**src/rtl/lcd_frame_seq_pkg.sv**
```systemverilog
// Shared LCD sequencer definitions: FSM encodings, HD44780 DDRAM constants, RS values.
package lcd_pkg;

   typedef enum logic [2:0] {
      S_INIT       = 3'd0,
      S_INIT_WAIT  = 3'd1,
      S_ADDR       = 3'd2,
      S_ADDR_WAIT  = 3'd3,
      S_FETCH      = 3'd4,
      S_WRITE      = 3'd5,
      S_WRITE_WAIT = 3'd6,
      S_IDLE       = 3'd7
   } state_t;

   localparam logic [7:0] CMD_SET_DDRAM = 8'h80;
   localparam logic [7:0] LINE_BASE_0   = 8'h00;
   localparam logic [7:0] LINE_BASE_1   = 8'h40;
   localparam logic [7:0] LINE_BASE_2   = 8'h14;
   localparam logic [7:0] LINE_BASE_3   = 8'h54;

   localparam logic RS_CMD  = 1'b0;
   localparam logic RS_DATA = 1'b1;

   // Lines 2/3 continue lines 0/1 in DDRAM, hence the non-monotonic bases.
   function automatic logic [7:0] line_base(input logic [1:0] line);
      case (line)
         2'd0:    return LINE_BASE_0;
         2'd1:    return LINE_BASE_1;
         2'd2:    return LINE_BASE_2;
         default: return LINE_BASE_3;
      endcase
   endfunction

endpackage

```
**src/rtl/lcd_frame_seq_if.sv**
```systemverilog
// Handshake bundle between the frame sequencer and the init FSM, write engine and char buffer.
interface lcd_frame_seq_if #(parameter int ADDR_W = 5);

   logic              init_start;
   logic              init_done;
   logic              cmd_start;
   logic              cmd_rs;
   logic [7:0]        cmd_byte;
   logic              cmd_done;
   logic [ADDR_W-1:0] char_addr;
   logic [7:0]        char_data;

   modport master (
      output init_start, cmd_start, cmd_rs, cmd_byte, char_addr,
      input  init_done, cmd_done, char_data
   );

   modport slave (
      input  init_start, cmd_start, cmd_rs, cmd_byte, char_addr,
      output init_done, cmd_done, char_data
   );

endinterface

```
**src/rtl/lcd_frame_seq_pos_counter.sv**
```systemverilog
// Character index / line position tracker with line-end and frame-end flags.
module lcd_pos_counter #(
   parameter int NUM_CHARS      = 32,
   parameter int CHARS_PER_LINE = 16,
   parameter int ADDR_W         = 5
) (
   input  logic              clk,
   input  logic              reset,
   input  logic              clr,
   input  logic              inc,
   output logic [ADDR_W-1:0] index,
   output logic [1:0]        line,
   output logic              line_end,
   output logic              frame_end
);

   localparam logic [ADDR_W-1:0] LAST_CHAR = ADDR_W'(NUM_CHARS - 1);
   localparam logic [ADDR_W-1:0] LAST_COL  = ADDR_W'(CHARS_PER_LINE - 1);

   // A column counter avoids a modulo on the index to find line ends.
   logic [ADDR_W-1:0] col;

   assign line_end  = (col == LAST_COL);
   assign frame_end = (index == LAST_CHAR);

   // Advance position; clear has priority so a restart never half-increments.
   always_ff @(posedge clk) begin
      if (reset || clr) begin
         index <= '0;
         col   <= '0;
         line  <= 2'd0;
      end else if (inc) begin
         index <= index + ADDR_W'(1);
         if (line_end) begin
            col  <= '0;
            line <= line + 2'd1;
         end else begin
            col <= col + ADDR_W'(1);
         end
      end
   end

endmodule

```
**src/rtl/lcd_frame_seq.sv**
```systemverilog
// LCD frame sequencer: init handshake, then frames of characters with DDRAM
// set-address commands at each line start; continuous or single-shot.
//
//  state        | meaning
//  S_INIT       | pulse init_start
//  S_INIT_WAIT  | wait for init FSM to finish
//  S_ADDR       | issue set-DDRAM-address for current line
//  S_ADDR_WAIT  | wait for address command to complete
//  S_FETCH      | char_addr presented, buffer read in progress
//  S_WRITE      | latch char_data and issue it as data
//  S_WRITE_WAIT | wait for data byte, then pick next step
//  S_IDLE       | single-shot frame finished, waiting for refresh_req
module lcd_frame_seq
   import lcd_pkg::*;
#(
   parameter int NUM_CHARS      = 32,
   parameter int CHARS_PER_LINE = 16,
   parameter int ADDR_W         = 5,
   parameter bit CONTINUOUS     = 1'b1
) (
   input  logic              clk,
   input  logic              reset,
   lcd_frame_seq_if.master   lcd,
   input  logic              refresh_req,
   output logic              busy,
   output logic              frame_done
);

   state_t            state, state_nxt;
   logic              init_start_q, init_start_nxt;
   logic              cmd_start_q, cmd_start_nxt;
   logic              cmd_rs_q, cmd_rs_nxt;
   logic [7:0]        cmd_byte_q, cmd_byte_nxt;
   logic              frame_done_q, frame_done_nxt;
   logic              busy_q, busy_nxt;
   logic              pending_q, pending_nxt;
   logic              cnt_clr, cnt_inc;
   logic              restart;
   logic              refresh_window;
   logic [ADDR_W-1:0] index;
   logic [1:0]        line;
   logic              line_end, frame_end;

   lcd_pos_counter #(
      .NUM_CHARS      (NUM_CHARS),
      .CHARS_PER_LINE (CHARS_PER_LINE),
      .ADDR_W         (ADDR_W)
   ) u_pos (
      .clk       (clk),
      .reset     (reset),
      .clr       (cnt_clr),
      .inc       (cnt_inc),
      .index     (index),
      .line      (line),
      .line_end  (line_end),
      .frame_end (frame_end)
   );

   // Refresh requests are only remembered once the panel is initialised and streaming.
   assign refresh_window = state inside {S_ADDR, S_ADDR_WAIT, S_FETCH, S_WRITE, S_WRITE_WAIT};
   assign restart        = pending_q | refresh_req;

   // Next-state and next-output decode; outputs are registered so pulses are glitch-free.
   always_comb begin
      state_nxt      = state;
      init_start_nxt = 1'b0;
      cmd_start_nxt  = 1'b0;
      cmd_rs_nxt     = cmd_rs_q;
      cmd_byte_nxt   = cmd_byte_q;
      frame_done_nxt = 1'b0;
      pending_nxt    = pending_q | (refresh_req & refresh_window);
      cnt_clr        = 1'b0;
      cnt_inc        = 1'b0;
      case (state)
         S_INIT: begin
            init_start_nxt = 1'b1;
            state_nxt      = S_INIT_WAIT;
         end
         S_INIT_WAIT: begin
            if (lcd.init_done) state_nxt = S_ADDR;
         end
         S_ADDR: begin
            cmd_start_nxt = 1'b1;
            cmd_rs_nxt    = RS_CMD;
            cmd_byte_nxt  = CMD_SET_DDRAM | line_base(line);
            state_nxt     = S_ADDR_WAIT;
         end
         S_ADDR_WAIT: begin
            if (lcd.cmd_done) state_nxt = S_FETCH;
         end
         S_FETCH: begin
            state_nxt = S_WRITE;
         end
         S_WRITE: begin
            cmd_start_nxt = 1'b1;
            cmd_rs_nxt    = RS_DATA;
            cmd_byte_nxt  = lcd.char_data;
            state_nxt     = S_WRITE_WAIT;
         end
         S_WRITE_WAIT: begin
            if (lcd.cmd_done) begin
               if (frame_end) begin
                  frame_done_nxt = 1'b1;
                  cnt_clr        = 1'b1;
                  pending_nxt    = 1'b0;
                  state_nxt      = (CONTINUOUS || restart) ? S_ADDR : S_IDLE;
               end else if (restart) begin
                  cnt_clr     = 1'b1;
                  pending_nxt = 1'b0;
                  state_nxt   = S_ADDR;
               end else if (line_end) begin
                  cnt_inc   = 1'b1;
                  state_nxt = S_ADDR;
               end else begin
                  cnt_inc   = 1'b1;
                  state_nxt = S_FETCH;
               end
            end
         end
         S_IDLE: begin
            if (refresh_req) begin
               cnt_clr   = 1'b1;
               state_nxt = S_ADDR;
            end
         end
         default: state_nxt = S_INIT;
      endcase
      busy_nxt = (state_nxt != S_IDLE);
   end

   // State and output registers; reset aborts any transfer in progress.
   always_ff @(posedge clk) begin
      if (reset) begin
         state        <= S_INIT;
         init_start_q <= 1'b0;
         cmd_start_q  <= 1'b0;
         cmd_rs_q     <= 1'b0;
         cmd_byte_q   <= 8'h00;
         frame_done_q <= 1'b0;
         busy_q       <= 1'b0;
         pending_q    <= 1'b0;
      end else begin
         state        <= state_nxt;
         init_start_q <= init_start_nxt;
         cmd_start_q  <= cmd_start_nxt;
         cmd_rs_q     <= cmd_rs_nxt;
         cmd_byte_q   <= cmd_byte_nxt;
         frame_done_q <= frame_done_nxt;
         busy_q       <= busy_nxt;
         pending_q    <= pending_nxt;
      end
   end

   assign lcd.init_start = init_start_q;
   assign lcd.cmd_start  = cmd_start_q;
   assign lcd.cmd_rs     = cmd_rs_q;
   assign lcd.cmd_byte   = cmd_byte_q;
   assign lcd.char_addr  = index;
   assign busy           = busy_q;
   assign frame_done     = frame_done_q;

endmodule

```
**src/flat_wrapper.sv**
```systemverilog
// flat-port wrapper written by rule: the top's interface ports become plain ports
module lcd_frame_seq_flat import lcd_pkg::*;
#(
   parameter int NUM_CHARS      = 32,
   parameter int CHARS_PER_LINE = 16,
   parameter int ADDR_W         = 5,
   parameter bit CONTINUOUS     = 1'b1
)
  (clk, reset, refresh_req, busy, frame_done, lcd_init_start, lcd_cmd_start, lcd_cmd_rs, lcd_cmd_byte, lcd_char_addr, lcd_init_done, lcd_cmd_done, lcd_char_data);
  lcd_frame_seq_if #(.ADDR_W(ADDR_W)) lcd_i ();
  input  logic clk;
  input  logic reset;
  input  logic refresh_req;
  output logic busy;
  output logic frame_done;
  output wire logic [$bits(lcd_i.init_start)-1:0] lcd_init_start;
  output wire logic [$bits(lcd_i.cmd_start)-1:0] lcd_cmd_start;
  output wire logic [$bits(lcd_i.cmd_rs)-1:0] lcd_cmd_rs;
  output wire logic [$bits(lcd_i.cmd_byte)-1:0] lcd_cmd_byte;
  output wire logic [$bits(lcd_i.char_addr)-1:0] lcd_char_addr;
  input wire logic [$bits(lcd_i.init_done)-1:0] lcd_init_done;
  input wire logic [$bits(lcd_i.cmd_done)-1:0] lcd_cmd_done;
  input wire logic [$bits(lcd_i.char_data)-1:0] lcd_char_data;
  assign lcd_init_start = lcd_i.init_start;
  assign lcd_cmd_start = lcd_i.cmd_start;
  assign lcd_cmd_rs = lcd_i.cmd_rs;
  assign lcd_cmd_byte = lcd_i.cmd_byte;
  assign lcd_char_addr = lcd_i.char_addr;
  assign lcd_i.init_done = lcd_init_done;
  assign lcd_i.cmd_done = lcd_cmd_done;
  assign lcd_i.char_data = lcd_char_data;
  lcd_frame_seq #(.NUM_CHARS(NUM_CHARS), .CHARS_PER_LINE(CHARS_PER_LINE), .ADDR_W(ADDR_W), .CONTINUOUS(CONTINUOUS)) u_core (.clk(clk), .reset(reset), .lcd(lcd_i), .refresh_req(refresh_req), .busy(busy), .frame_done(frame_done));
endmodule
```
**config.mk**
```make
export PLATFORM = asap7
export DESIGN_NAME = lcd_frame_seq_flat
export DESIGN_NICKNAME = d
export VERILOG_FILES = /design/src/rtl/lcd_frame_seq_pkg.sv /design/src/rtl/lcd_frame_seq_if.sv /design/src/rtl/lcd_frame_seq_pos_counter.sv /design/src/rtl/lcd_frame_seq.sv /design/src/flat_wrapper.sv
export SDC_FILE = /design/constraint.sdc
export NUM_CORES = 1
export LEC_CHECK = 0
export BUFFER_PORTS_ARGS = -buffer_cell BUFx4_ASAP7_75t_R
export CAP_MARGIN = 5
export CORE_MARGIN = 1
export CORE_UTILIZATION = 51
export CORNER = WC
export CTS_BUF_LIST = BUFx8_ASAP7_75t_R
export CTS_CLUSTER_SIZE = 30
export DETAILED_ROUTE_END_ITERATION = 8
export PLACE_DENSITY = 0.79
export SETUP_SLACK_MARGIN = 15.0
export SLEW_MARGIN = 10
export SYNTH_ARGS = -nofsm -noshare
export SYNTH_HDL_FRONTEND = slang
export SYNTH_SLANG_ARGS = --single-unit
export TNS_END_PERCENT = 10
```
**constraint.sdc**
```tcl
# times in ps, capacitances in fF
create_clock -name clk -period 430 [get_ports clk]
set_input_delay 21.5 -clock clk [delete_from_list [all_inputs] [get_ports clk]]
set_output_delay 21.5 -clock clk [all_outputs]
set_load 1 [all_outputs]
```
# == After elaboration in Yosys (flattened, before gate mapping) ==
# Index checks and enable logic that the tools add are counted.
# totals
input_bits,13
out_inout_bits,18
reg_bits,29
# classes
bitwise,5
muxes,28
n_reduce_logical,8
add_sub_neg,3
n_eq_ne,12
# ops
op,count
$pmux 3 s8,1
$mux 3,7
$pmux 7 s3,1
$pmux 8 s2,1
$mux 1,15
$eq 3x3->1 const B,4
$add 5x1->5 const B,2
$eq 3x2->1 const B,2
$eq 5x4->1 const B,1
$eq 5x5->1 const B,1
$mux 5,1
$reduce_bool 5->1,1
$pmux 1 s2,2
$eq 3x1->1 const B,1
$logic_not 3->1,1
$ne 3x3->1 const B,1
$reduce_or 3->1,1
$add 2x1->2 const B,1
$eq 2x1->1 const B,1
$eq 2x2->1 const B,1
$logic_not 2->1,1
$not 1->1,2
$or 1x1->1,2
$reduce_and 2->1,1
4 further kinds,4

# == Logic depth before layout (Yosys ltp) ==
# Gate-level depths: netlist (run 1).
# logic_depth
ltp_word,8
mapped_depth,8

# == Cells and area by module ==
# A second synthesis (run 1) with hierarchy kept.
# hier_totals
cells_unflattened,162
area_unflattened_um2,20.762
# modules_own_cells
module,area_per_inst_um2,cells_per_inst,instances,seq_area_each_um2
lcd_frame_seq,12.743,99,1,4.957
lcd_pos_counter,8.019,63,1,3.499

# == Worst setup path after synthesis (run 1) ==
# Ideal clock, no wire load.
# synth_timing
path_kind,register -> register
from,register u_core.state[0]
to,register u_core.u_pos.col[2]
setup_time_ps,28.1
setup_slack_ps,13.1
path_stages_with_launch,8
arrival_ps,388.7
period_less_slack_ps,416.9
t_required_ps,401.9
n_path_buf,2
cell_sequence,DFFHQNx1 -> BUFx6f -> INVx3 -> OR4x1 -> BUFx3 -> OR5x1 -> XOR2x2 -> AND2x2
# synth_via
elab_chain_cells,3
elab_cells_between_ends,5
classes_between,2 x eq/ne; 2 x mux; 1 x reduce/logical
# synth_lines
element,line_no,source
start: declaration,lcd_frame_seq.sv:29,"state_t state, state_nxt;"
start signal: assignment,lcd_frame_seq.sv:143,state <= state_nxt;
$eq 3x3->1,lcd_frame_seq.sv:74,case (state)
$pmux 1 s2,lcd_frame_seq.sv:74,
$logic_or 1x1->1,lcd_frame_seq_pos_counter.sv:28,if (reset || clr) begin
end signal: assignment,lcd_frame_seq_pos_counter.sv:38,col <= col + ADDR_W'(1);
end: declaration,lcd_frame_seq_pos_counter.sv:21,logic [ADDR_W-1:0] col;
# Parallel ways exist; a longest one is shown, timed or not.
# A chain may end at the register's enable or synchronous reset.

# == Worst setup path in the final report (run 1) ==
# layout_timing
from,register u_core.state[0]
to,register u_core.u_pos.index[2]
# layout_via
elab_chain_cells,3
elab_cells_between_ends,5
classes_between,2 x eq/ne; 2 x mux; 1 x reduce/logical
# layout_lines
element,line_no,source
$eq 3x3->1,lcd_frame_seq.sv:74,
$pmux 1 s2,lcd_frame_seq.sv:74,
$logic_or 1x1->1,lcd_frame_seq_pos_counter.sv:28,
end signal: assignment,lcd_frame_seq_pos_counter.sv:33,index <= index + ADDR_W'(1);
end: declaration,lcd_frame_seq_pos_counter.sv:11,"output logic [ADDR_W-1:0] index,"
# Parallel ways exist; a longest one is shown, timed or not.

==> flow_metrics.env, run 1 <==
export IMPL_run_status="finished, final reports clean"
export IMPL_dr_pass1_iters=4
export IMPL_synth_cell_types=28
export IMPL_dp_cells=235
export IMPL_m3WireLength_um=167
export IMPL_multi_input_area_um2=9.55
export IMPL_syn_area_per_cell_um2=0.124
export IMPL_seqPwrFrac=0.441
export IMPL_critical_path_class="reg -> reg"
export IMPL_cts_root_buf="BUFx8"
export IMPL_fmax_ghz=2.54
export IMPL_yosysSeqAreaShare=0.420
export IMPL_grt_max_degree=16
export IMPL_track_usage=0.0686
export IMPL_syn_area_um2=20.1
export IMPL_drc=0
export IMPL_cts_buffers=5
export IMPL_comb_power_share=0.130
export IMPL_ff2ff_setup_slack_ps=37
export IMPL_areaGrowthSynthToFinish_pct=27.5
export IMPL_worstPathArrival_ps=439
export IMPL_m2Wirelength_um=140
export IMPL_nNetsFinal=212
export IMPL_dr_max_layer_used="M5"
export IMPL_rows=22
export IMPL_nFillCells=199
export IMPL_clockPowerShare=0.429
export IMPL_avgViaCountPerCell=6.13
export IMPL_path_clk_slew_ps=20
export IMPL_ys_warn_count=1
export IMPL_worstSkewPairLatency_ps=65
export IMPL_min_path_type="in -> reg"
export IMPL_gp_congestion=0.485
export IMPL_period_share=0.914
export IMPL_report_final_slew_viol_count=0
export IMPL_layout_cells_non_filler=244
export IMPL_dp_hpwl_um=273
export IMPL_cap_violations=0
export IMPL_drive_gt1_frac=0.420
export IMPL_p_sw_frac=0.210
export IMPL_yosys_top_cells_count="30 x INVx1, 29 x DFFHQNx1, 12 x AND2x2"
export IMPL_die_h_um=8.28
export IMPL_ir_worst_vdd_uv=2500
export IMPL_final_util=0.696
export IMPL_grt_pass1_wl_um=604
export IMPL_drt_iter0_markers=23
export IMPL_crit_fanout=5
export IMPL_synth_most_common_cell="INVx1"
export IMPL_finClkSkew_ps=2.30
export IMPL_initial_core_util=0.546
export IMPL_wl_um=353
export IMPL_tightest_slew_ps=117
export IMPL_final_antenna_net_count=0
export IMPL_netSwitchingPower_uw=32.0
export IMPL_first_global_vias=1439
export IMPL_synth_async_reset_ratio=0
export IMPL_slew_headroom=0.634
export IMPL_gr_total_overflow=0
export IMPL_syn_inst=162
export IMPL_regArea_um2=8.46
export IMPL_synth_top_area_frac=0.420
export IMPL_clockBufferDepth=2
export IMPL_wl_per_cell_um=1.45
export IMPL_synthesis_nets=175
export IMPL_finalSetupTns_ps=0
export IMPL_startpoint_type="flop"
export IMPL_die_area_um2=68.6
export IMPL_htree_num_levels=2
export IMPL_pin_count=31
export IMPL_synth_top_flop_cell="DFFHQNx1"
export IMPL_finalSetupViolCount=0
export IMPL_p_int_uw=120
export IMPL_cts_sinks=29
export IMPL_synth_seq_cells=29
export IMPL_port_buffers=30
export IMPL_die_w_um=8.28
export IMPL_yosys_area_top_type="DFFHQNx1"
export IMPL_cellLeakagePower_uw=0.371
export IMPL_cts_tree="done"
export IMPL_synthTopCellsByArea="DFFHQNx1 42%, INVx1 6.5%, AND2x2 5.2%"
export IMPL_crit_required_ps=476
export IMPL_period_minus_slack_ps=393
export IMPL_hold_viol_final=0
export IMPL_cp_end_kind="flop"
export IMPL_dr_total_vias=1495
export IMPL_grt_setup_unrepaired="no"
export IMPL_power_density_mw_per_mm2=5950
export IMPL_antenna_cells=0
export IMPL_hold_slack_ps=9.65
export IMPL_core_area_um2=36.9
export IMPL_routed_wl_m4_um=27
==> placed cells by master (no fill, tap or decap), types with 7 or more instances in the layout <==
master,count
AND2x2,12
AND3x1,7
BUFx2,9
BUFx4,30
BUFx8,7
DFFHQNx1,29
INVx1,30
NAND2x1,7
NOR2x1,8
OA21x2,9
OR3x1,8
==> critical path: stages (launching register included) <==
cell	delay (ps)
DFFHQNx1	90
INVx3	21
OR4x1	70
BUFx2	49
OR5x1	84
NAND2x1	21
AND3x1	37
==> power by group through the flow <==
stage / registers (µW) / clock network (µW) / logic [µW]
final: 67.4 / 65.5 / 19.9
after global routing: 67.4 / 68.7 / 20.8
after CTS: 67.4 / 66.4 / 19.9
after detailed placement: 69.4 / 0 / 19.7
after global placement: 69.4 / 0 / 19.3
after floorplan: 69.4 / 0 / 14.4
==> sequential cells by signal, indices dropped and copies added (netlist names) <==
register,flops
u_core.u_pos.index,5
u_core.u_pos.col,5
u_core.lcd.cmd_rs,1
u_core.frame_done,1
u_core.u_pos.line,2
u_core.lcd.cmd_start,1
u_core.lcd.cmd_byte,8
u_core.pending_q,1
u_core.state,3
u_core.busy,1
u_core.lcd.init_start,1
==> layer usage <==
metal / track usage / vias up
M1: - / 609
M3: 0.130 / 74
M5: 0.0339 / 0
M6: 0 / 0
M2: 0.144 / 791
M7: 0 / -
M4: 0.0286 / 21
==> cell type report <==
cell class              instances  area share
clock inverters                 1     0.00227
well taps                      44      0.0500
inverters                      31      0.0539
flip-flops and latches         29       0.329
multi-input cells              93       0.372
clock buffers                   7      0.0477
repair buffers                 39       0.145
==> metrics by stage <==
step	setup slack, ps	instance area, µm²	total power, µW
floorplan	20.8	20.1	83.8
global placement	45.9	24.3	88.7
detailed placement	38.1	24.3	89.1
CTS	39.5	25.7	154
global route	25.6	25.7	157
finish	37.1	25.7	153
==> cells by family after synthesis <==
logic type,Yosys count,synth area share
buffers and inverters,40,0.106
flip-flops,29,0.420
AND/OR/NAND/NOR,58,0.268
AO/OA/AOI/OAI,30,0.166
XOR/XNOR,5,0.0406
==> timing repair <==
| action | in CTS | in global routing |
|---|---|---|
| gates resized for setup | 0 | 0 |
| endpoints found under the hold margin | 4 | 0 |
| hold buffers | 1 | 0 |
| setup buffers | 0 | 0 |
==> worst paths after layout <==
path | cells after the start | endpoint | startpoint
setup / recovery | 6 | u_core.u_pos.index[2] | u_core.state[0]
hold / removal | 2 | u_core.busy | refresh_req
setup reg to reg | 6 | u_core.u_pos.index[2] | u_core.state[0]
hold reg to reg | 2 | u_core.u_pos.col[4] | u_core.u_pos.col[4]
No activity file was read; power rests on OpenSTA's default activity.
==> inputs of run 2 (changes only) <==
--- a/config.mk
+++ b/config.mk
@@ -8,12 +8,13 @@
 export BUFFER_PORTS_ARGS = -buffer_cell BUFx4_ASAP7_75t_R
 export CAP_MARGIN = 5
 export CORE_MARGIN = 1
-export CORE_UTILIZATION = 51
+export CORE_UTILIZATION = 56
 export CORNER = WC
-export CTS_BUF_LIST = BUFx8_ASAP7_75t_R
+export CTS_BUF_LIST = BUFx2_ASAP7_75t_R BUFx4_ASAP7_75t_R BUFx8_ASAP7_75t_R
 export CTS_CLUSTER_SIZE = 30
 export DETAILED_ROUTE_END_ITERATION = 8
-export PLACE_DENSITY = 0.79
+export GPL_TIMING_DRIVEN = 0
+export PLACE_DENSITY = 0.82
 export SETUP_SLACK_MARGIN = 15.0
 export SLEW_MARGIN = 10
 export SYNTH_ARGS = -nofsm -noshare
==> constraint.sdc (replaced) <==
# times in ps, capacitances in fF
create_clock -name clk -period 464 [get_ports clk]
set_input_delay 23.2 -clock clk [delete_from_list [all_inputs] [get_ports clk]]
set_output_delay 23.2 -clock clk [all_outputs]
set_load 1 [all_outputs]
==> run 2 against run 1 <==
Effect of this change:
- critical path type unchanged
- hold slack better by 4.5 ps
- count of clock-buffer cells in the layout fell by 1
- utilization increased by 5.1 points
- die area down 6.8%
- cell count is 0.41% higher
- first-iteration DRC count up 52%
- combinational power decreased by 3%
- final area is 2.0% lower
- clock skew grew 4.7 ps
- critical endpoint is now u_core.u_pos.col[2]
- non-clock buffer count rose by 3
- flip-flop and latch count unchanged
- routed wire length shrank 3.4%
==> flow_metrics.env, run 2 (synthesis gave the netlist of run 1 again) <==
export IMPL_run_status="finished, final reports clean"
export IMPL_worstSkewPairLatency_ps=75
export IMPL_drive_gt1_frac=0.429
export IMPL_die_area_um2=63.9
export IMPL_finalSetupTns_ps=0
export IMPL_first_global_vias=1418
export IMPL_design_area_um2=25.2
export IMPL_m3WireLength_um=154
export IMPL_cp_end_kind="flop"
export IMPL_cts_resized=0
export IMPL_ir_worst_vdd_uv=1480
export IMPL_pin_count=31
export IMPL_grt_setup_unrepaired="no"
export IMPL_ff2ff_setup_slack_ps=24
export IMPL_hold_slack_ps=14.1
export IMPL_hold_viol_final=0
export IMPL_largest_register_ff_count=8
export IMPL_crit_fanout=9
export IMPL_drt_iter0_markers=35
export IMPL_rr_worst_depth=7
export IMPL_areaGrowthSynthToFinish_pct=25.0
export IMPL_cts_sinks=29
export IMPL_routed_wl_m4_um=27
export IMPL_crit_start="u_core.state[0]"
export IMPL_grt_max_degree=11
export IMPL_cts_buffers=5
export IMPL_worstPathArrival_ps=494
export IMPL_p_int_uw=82.6
export IMPL_netSwitchingPower_uw=28.9
export IMPL_place_area_um2=24.3
export IMPL_dp_hpwl_um=266
export IMPL_cts_root_buf="BUFx2"
export IMPL_core_area_um2=33.7
export IMPL_slew_headroom=0.689
export IMPL_gp_congestion=0.497
export IMPL_r2r_end="u_core.u_pos.col[2]"
export IMPL_comb_power_share=0.173
export IMPL_gr_total_overflow=0
export IMPL_startpoint_type="flop"
export IMPL_cellLeakagePower_uw=0.357
export IMPL_worst_path_max_delay_cell="OR5x1"
export IMPL_crit_family="simple AND/OR/NAND/NOR gates"
export IMPL_period_share=0.947
export IMPL_initial_core_util=0.598
export IMPL_cap_violations=0
export IMPL_finClkSkew_ps=6.99
export IMPL_min_path_type="in -> reg"
export IMPL_postCtsSetupBuffers=0
export IMPL_mostFrequentLayoutCells="30 x INVx1, 29 x BUFx4, 29 x DFFHQNx1"
export IMPL_wl_per_cell_um=1.39
export IMPL_layout_commonest_cell="INVx1"
export IMPL_grt_pass1_wl_um=591
export IMPL_rows=21
export IMPL_track_usage=0.0708
export IMPL_report_final_slew_viol_count=0
export IMPL_worstReg2RegStart="u_core.state[0]"
export IMPL_clockPowerShare=0.273
export IMPL_fmax_ghz=2.28
export IMPL_path_depth=7
export IMPL_m2Wirelength_um=140
export IMPL_cp_num_buf_inv=3
export IMPL_nNetsFinal=215
export IMPL_crit_required_ps=518
export IMPL_finalSetupViolCount=0
export IMPL_ctsHoldBuffers=3
export IMPL_p_sw_frac=0.259
export IMPL_drc=0
export IMPL_cts_tree="done"
export IMPL_htree_num_levels=2
export IMPL_clockBufferDepth=2
export IMPL_die_h_um=8.00
export IMPL_dr_total_vias=1458
export IMPL_seqPwrFrac=0.555
export IMPL_crit_path_end="u_core.u_pos.col[2]"
export IMPL_final_antenna_net_count=0
export IMPL_avgViaCountPerCell=5.95
export IMPL_die_w_um=8.00
export IMPL_crit_chain="BUFx6f, INVx3, OR4x1, BUFx3, OR5x1, XOR2x2, AND2x2"
export IMPL_port_buffers=29
export IMPL_power_density_mw_per_mm2=4440
export IMPL_tightest_slew_ps=99.7
export IMPL_cpPeakStageDelay_ps=100
export IMPL_dr_pass1_iters=2
export IMPL_antenna_cells=0
export IMPL_critical_path_class="reg -> reg"
export IMPL_path_clk_slew_ps=44
export IMPL_period_minus_slack_ps=440
export IMPL_wl_um=341
[run 2: cell count changes in the layout (fill, tap and decap cells not counted)]
cell    delta
BUFx2      +8
BUFx8      -7
BUFx3      +1
BUFx4      -1
BUFx6f     +1
INVx2      +1
[run 2: area by class of cell]
cell class / instances / area [µm²]
fillers: 182 / 8.51
inverters: 31 / 1.39
repair buffers: 33 / 3.25
clock inverters: 2 / 0.117
multi-input cells: 93 / 9.55
well taps: 42 / 1.22
flip-flops and latches: 29 / 8.46
clock buffers: 6 / 0.437
plain buffers: 9 / 0.744
[run 2: worst min-delay path by stage]
stage,cells after the start,from,slack [ps],endpoint
after detailed placement,2,reset,65,u_core.state[2]
after floorplan,1,refresh_req,40,u_core.busy
after CTS,3,reset,1,u_core.lcd.cmd_rs
after global placement,2,reset,64,u_core.state[2]
after global routing,4,lcd_char_data[7],8,u_core.lcd.cmd_byte[7]
final,4,lcd_char_data[7],14,u_core.lcd.cmd_byte[7]
[run 2: power by group through the flow]
stage / Combinational [µW] / Clock [µW] / Sequential, µW
after CTS: 19.2 / 31.0 / 62.0
after global routing: 20.2 / 33.1 / 62.1
after detailed placement: 18.8 / 0 / 64.5
after global placement: 18.6 / 0 / 64.5
after floorplan: 13.3 / 0 / 64.3
final: 19.3 / 30.5 / 62.0
[run 2: metrics by stage]
stage          total power (µW)  instances  worst slack [ps]   util
2_1_floorplan              77.7        162              47.1      -
3_3_place_gp               83.1        233              36.2  0.722
3_5_place_dp               83.3        233              29.9  0.722
4_1_cts                     112        244              24.6  0.745
5_1_grt                     115        245              17.2  0.747
6_report                    112        245              24.5  0.747
[run 2: routing by layer]
layer / vias up / global-route usage / share of wire
M7: - / 0 / 0
M1: 615 / - / -
M5: 0 / 0.0362 / 0.056
M2: 748 / 0.156 / 0.41
M3: 72 / 0.130 / 0.45
M4: 23 / 0.0289 / 0.079
M6: 0 / 0 / 0
[run 2: worst min-delay path, stage by stage]
cell and delay (ps):
BUFx4 34, INVx1 12, AO221x1 36, INVx1 10
==> inputs of run 3 (changes only) <==
--- a/config.mk
+++ b/config.mk
@@ -8,13 +8,12 @@
 export BUFFER_PORTS_ARGS = -buffer_cell BUFx4_ASAP7_75t_R
 export CAP_MARGIN = 5
 export CORE_MARGIN = 1
-export CORE_UTILIZATION = 56
+export CORE_UTILIZATION = 61
 export CORNER = WC
 export CTS_BUF_LIST = BUFx2_ASAP7_75t_R BUFx4_ASAP7_75t_R BUFx8_ASAP7_75t_R
 export CTS_CLUSTER_SIZE = 30
 export DETAILED_ROUTE_END_ITERATION = 8
-export GPL_TIMING_DRIVEN = 0
-export PLACE_DENSITY = 0.82
+export PLACE_DENSITY = 0.88
 export SETUP_SLACK_MARGIN = 15.0
 export SLEW_MARGIN = 10
 export SYNTH_ARGS = -nofsm -noshare
==> run 3 against run 2 <==
Effect of this change:
- first-iteration DRC count shrank 74%
- clock skew grew 1.2 ps
- highest routed layer unchanged
- sequential power barely moved
- largest power group unchanged
- total power decreased by 0.19%
- cell count down 2.0%
==> flow_metrics.env, run 3 (synthesis gave the netlist of run 1 again) <==
export IMPL_nNetsFinal=212
export IMPL_grt_util_m3=0.169
export IMPL_slew_headroom=0.628
export IMPL_final_util=0.811
export IMPL_grt_max_degree=16
export IMPL_min_path_type="in -> reg"
export IMPL_htree_num_levels=2
export IMPL_die_w_um=7.75
export IMPL_crit_fanout=7
export IMPL_areaGrowthSynthToFinish_pct=23.3
export IMPL_grt_pass1_wl_um=642
export IMPL_startpoint_type="flop"
export IMPL_finalSetupViolCount=0
export IMPL_avgViaCountPerCell=6.30
export IMPL_gr_total_overflow=0
export IMPL_initial_core_util=0.658
export IMPL_path_clk_slew_ps=46
export IMPL_cp_end_kind="flop"
export IMPL_fmax_ghz=2.37
export IMPL_cellLeakagePower_uw=0.351
export IMPL_drive_gt1_frac=0.420
export IMPL_cts_sinks=29
export IMPL_grt_use_m2=0.168
export IMPL_port_buffers=30
export IMPL_track_usage=0.0836
export IMPL_postLayoutSetupSlackWorst_ps=42.6
export IMPL_ir_worst_vdd_uv=3820
export IMPL_first_global_vias=1469
export IMPL_design_area_um2=24.8
export IMPL_r2r_end="u_core.u_pos.col[2]"
export IMPL_final_antenna_net_count=0
export IMPL_hold_slack_ps=11.7
export IMPL_mostFrequentLayoutCells="30 x INVx1, 30 x BUFx4, 29 x DFFHQNx1"
export IMPL_rr_worst_depth=5
export IMPL_dp_hpwl_um=277
export IMPL_worstPathArrival_ps=475
export IMPL_cts_root_buf="BUFx2"
export IMPL_hold_viol_final=0
export IMPL_largest_register_ff_count=8
export IMPL_cts_tree="done"
export IMPL_crit_required_ps=517
export IMPL_crit_start="u_core.u_pos.index[2]"
export IMPL_finalSetupTns_ps=0
export IMPL_wl_um=368
export IMPL_finClkSkew_ps=8.18
export IMPL_cap_violations=0
export IMPL_power_density_mw_per_mm2=4500
export IMPL_grt_busiest_layer="M3"
export IMPL_die_area_um2=60.0
export IMPL_postCtsSetupBuffers=0
export IMPL_die_h_um=7.75
export IMPL_worstSkewPairLatency_ps=76
export IMPL_use_m4=0.0420
export IMPL_tightest_slew_ps=119
export IMPL_place_area_um2=23.9
export IMPL_dr_pass1_iters=3
export IMPL_crit_path_end="u_core.u_pos.col[2]"
export IMPL_wl_per_cell_um=1.53
export IMPL_core_area_um2=30.6
export IMPL_period_share=0.908
export IMPL_gp_congestion=0.513
export IMPL_pin_count=31
export IMPL_critical_path_class="reg -> reg"
export IMPL_cts_buffers=5
export IMPL_antenna_cells=0
export IMPL_run_status="finished, final reports clean"
export IMPL_clockBufferDepth=2
export IMPL_grt_setup_unrepaired="no"
export IMPL_ff2ff_setup_slack_ps=43
export IMPL_worstReg2RegStart="u_core.u_pos.index[2]"
export IMPL_drc=0
export IMPL_period_minus_slack_ps=421
export IMPL_drt_iter0_markers=9
export IMPL_rows=20
export IMPL_place_ws_ps=54.1
export IMPL_dr_total_vias=1513
export IMPL_report_final_slew_viol_count=0
## run 3: cell count changes in the layout (fill, tap and decap cells not counted)
| cell | previous run | this run |
|---|---|---|
| BUFx6f | 1 | 0 |
| BUFx4 | 29 | 30 |
| BUFx2 | 17 | 15 |
| BUFx3 | 1 | 0 |
## run 3: critical path, stage by stage, from the launching register on
cell and delay [ps]:
DFFHQNx1 105, OR4x1 54, NOR2x1 46, OR5x1 103
XOR2x2 63, AND2x2 29
## run 3: cell type report
type,count,area [µm²]
multi-input cells,93,9.55
flip-flops and latches,29,8.46
fillers,157,5.79
repair buffers,39,3.72
inverters,31,1.39
well taps,40,1.17
clock buffers,6,0.437
clock inverters,2,0.117
## run 3: metal layers
metal  routed length [µm]  share of wire
M3                    183           0.50
M7                      0              0
M2                    125           0.34
M6                      0              0
M4                     41           0.11
M5                     17          0.046
## run 3: power breakdown
| part | switching (µW) | total [µW] | internal [µW] |
|---|---|---|---|
| clock | 19.9 | 31.0 | 11.1 |
| combinational | 8.40 | 18.7 | 10.1 |
| sequential | 1.02 | 61.9 | 60.8 |
| total | 29.3 | 112 | 82.0 |
## run 3: worst min path at each step
stage	endpoint	cells past startpoint	slack, ps	from
2_1_floorplan	u_core.busy	1	40	refresh_req
3_3_place_gp	u_core.state[2]	2	63	reset
3_5_place_dp	u_core.state[2]	2	64	reset
4_1_cts	u_core.lcd.cmd_byte[6]	2	2	lcd_char_data[6]
5_1_grt	u_core.lcd.cmd_byte[7]	4	9	lcd_char_data[7]
6_report	u_core.lcd.cmd_byte[7]	4	12	lcd_char_data[7]
## run 3: timing repair
| item | 4_1_cts | 5_1_grt |
|---|---|---|
| resized for setup | 0 | 0 |
| hold buffers | 4 | 1 |
| endpoints found under the hold margin | 7 | 1 |
## run 3: metrics by stage
stage                     instances  total power, µW
after floorplan                 162             77.7
after global placement          227             82.1
after detailed placement        227             82.5
after CTS                       239              112
after global routing            240              114
final                           240              112
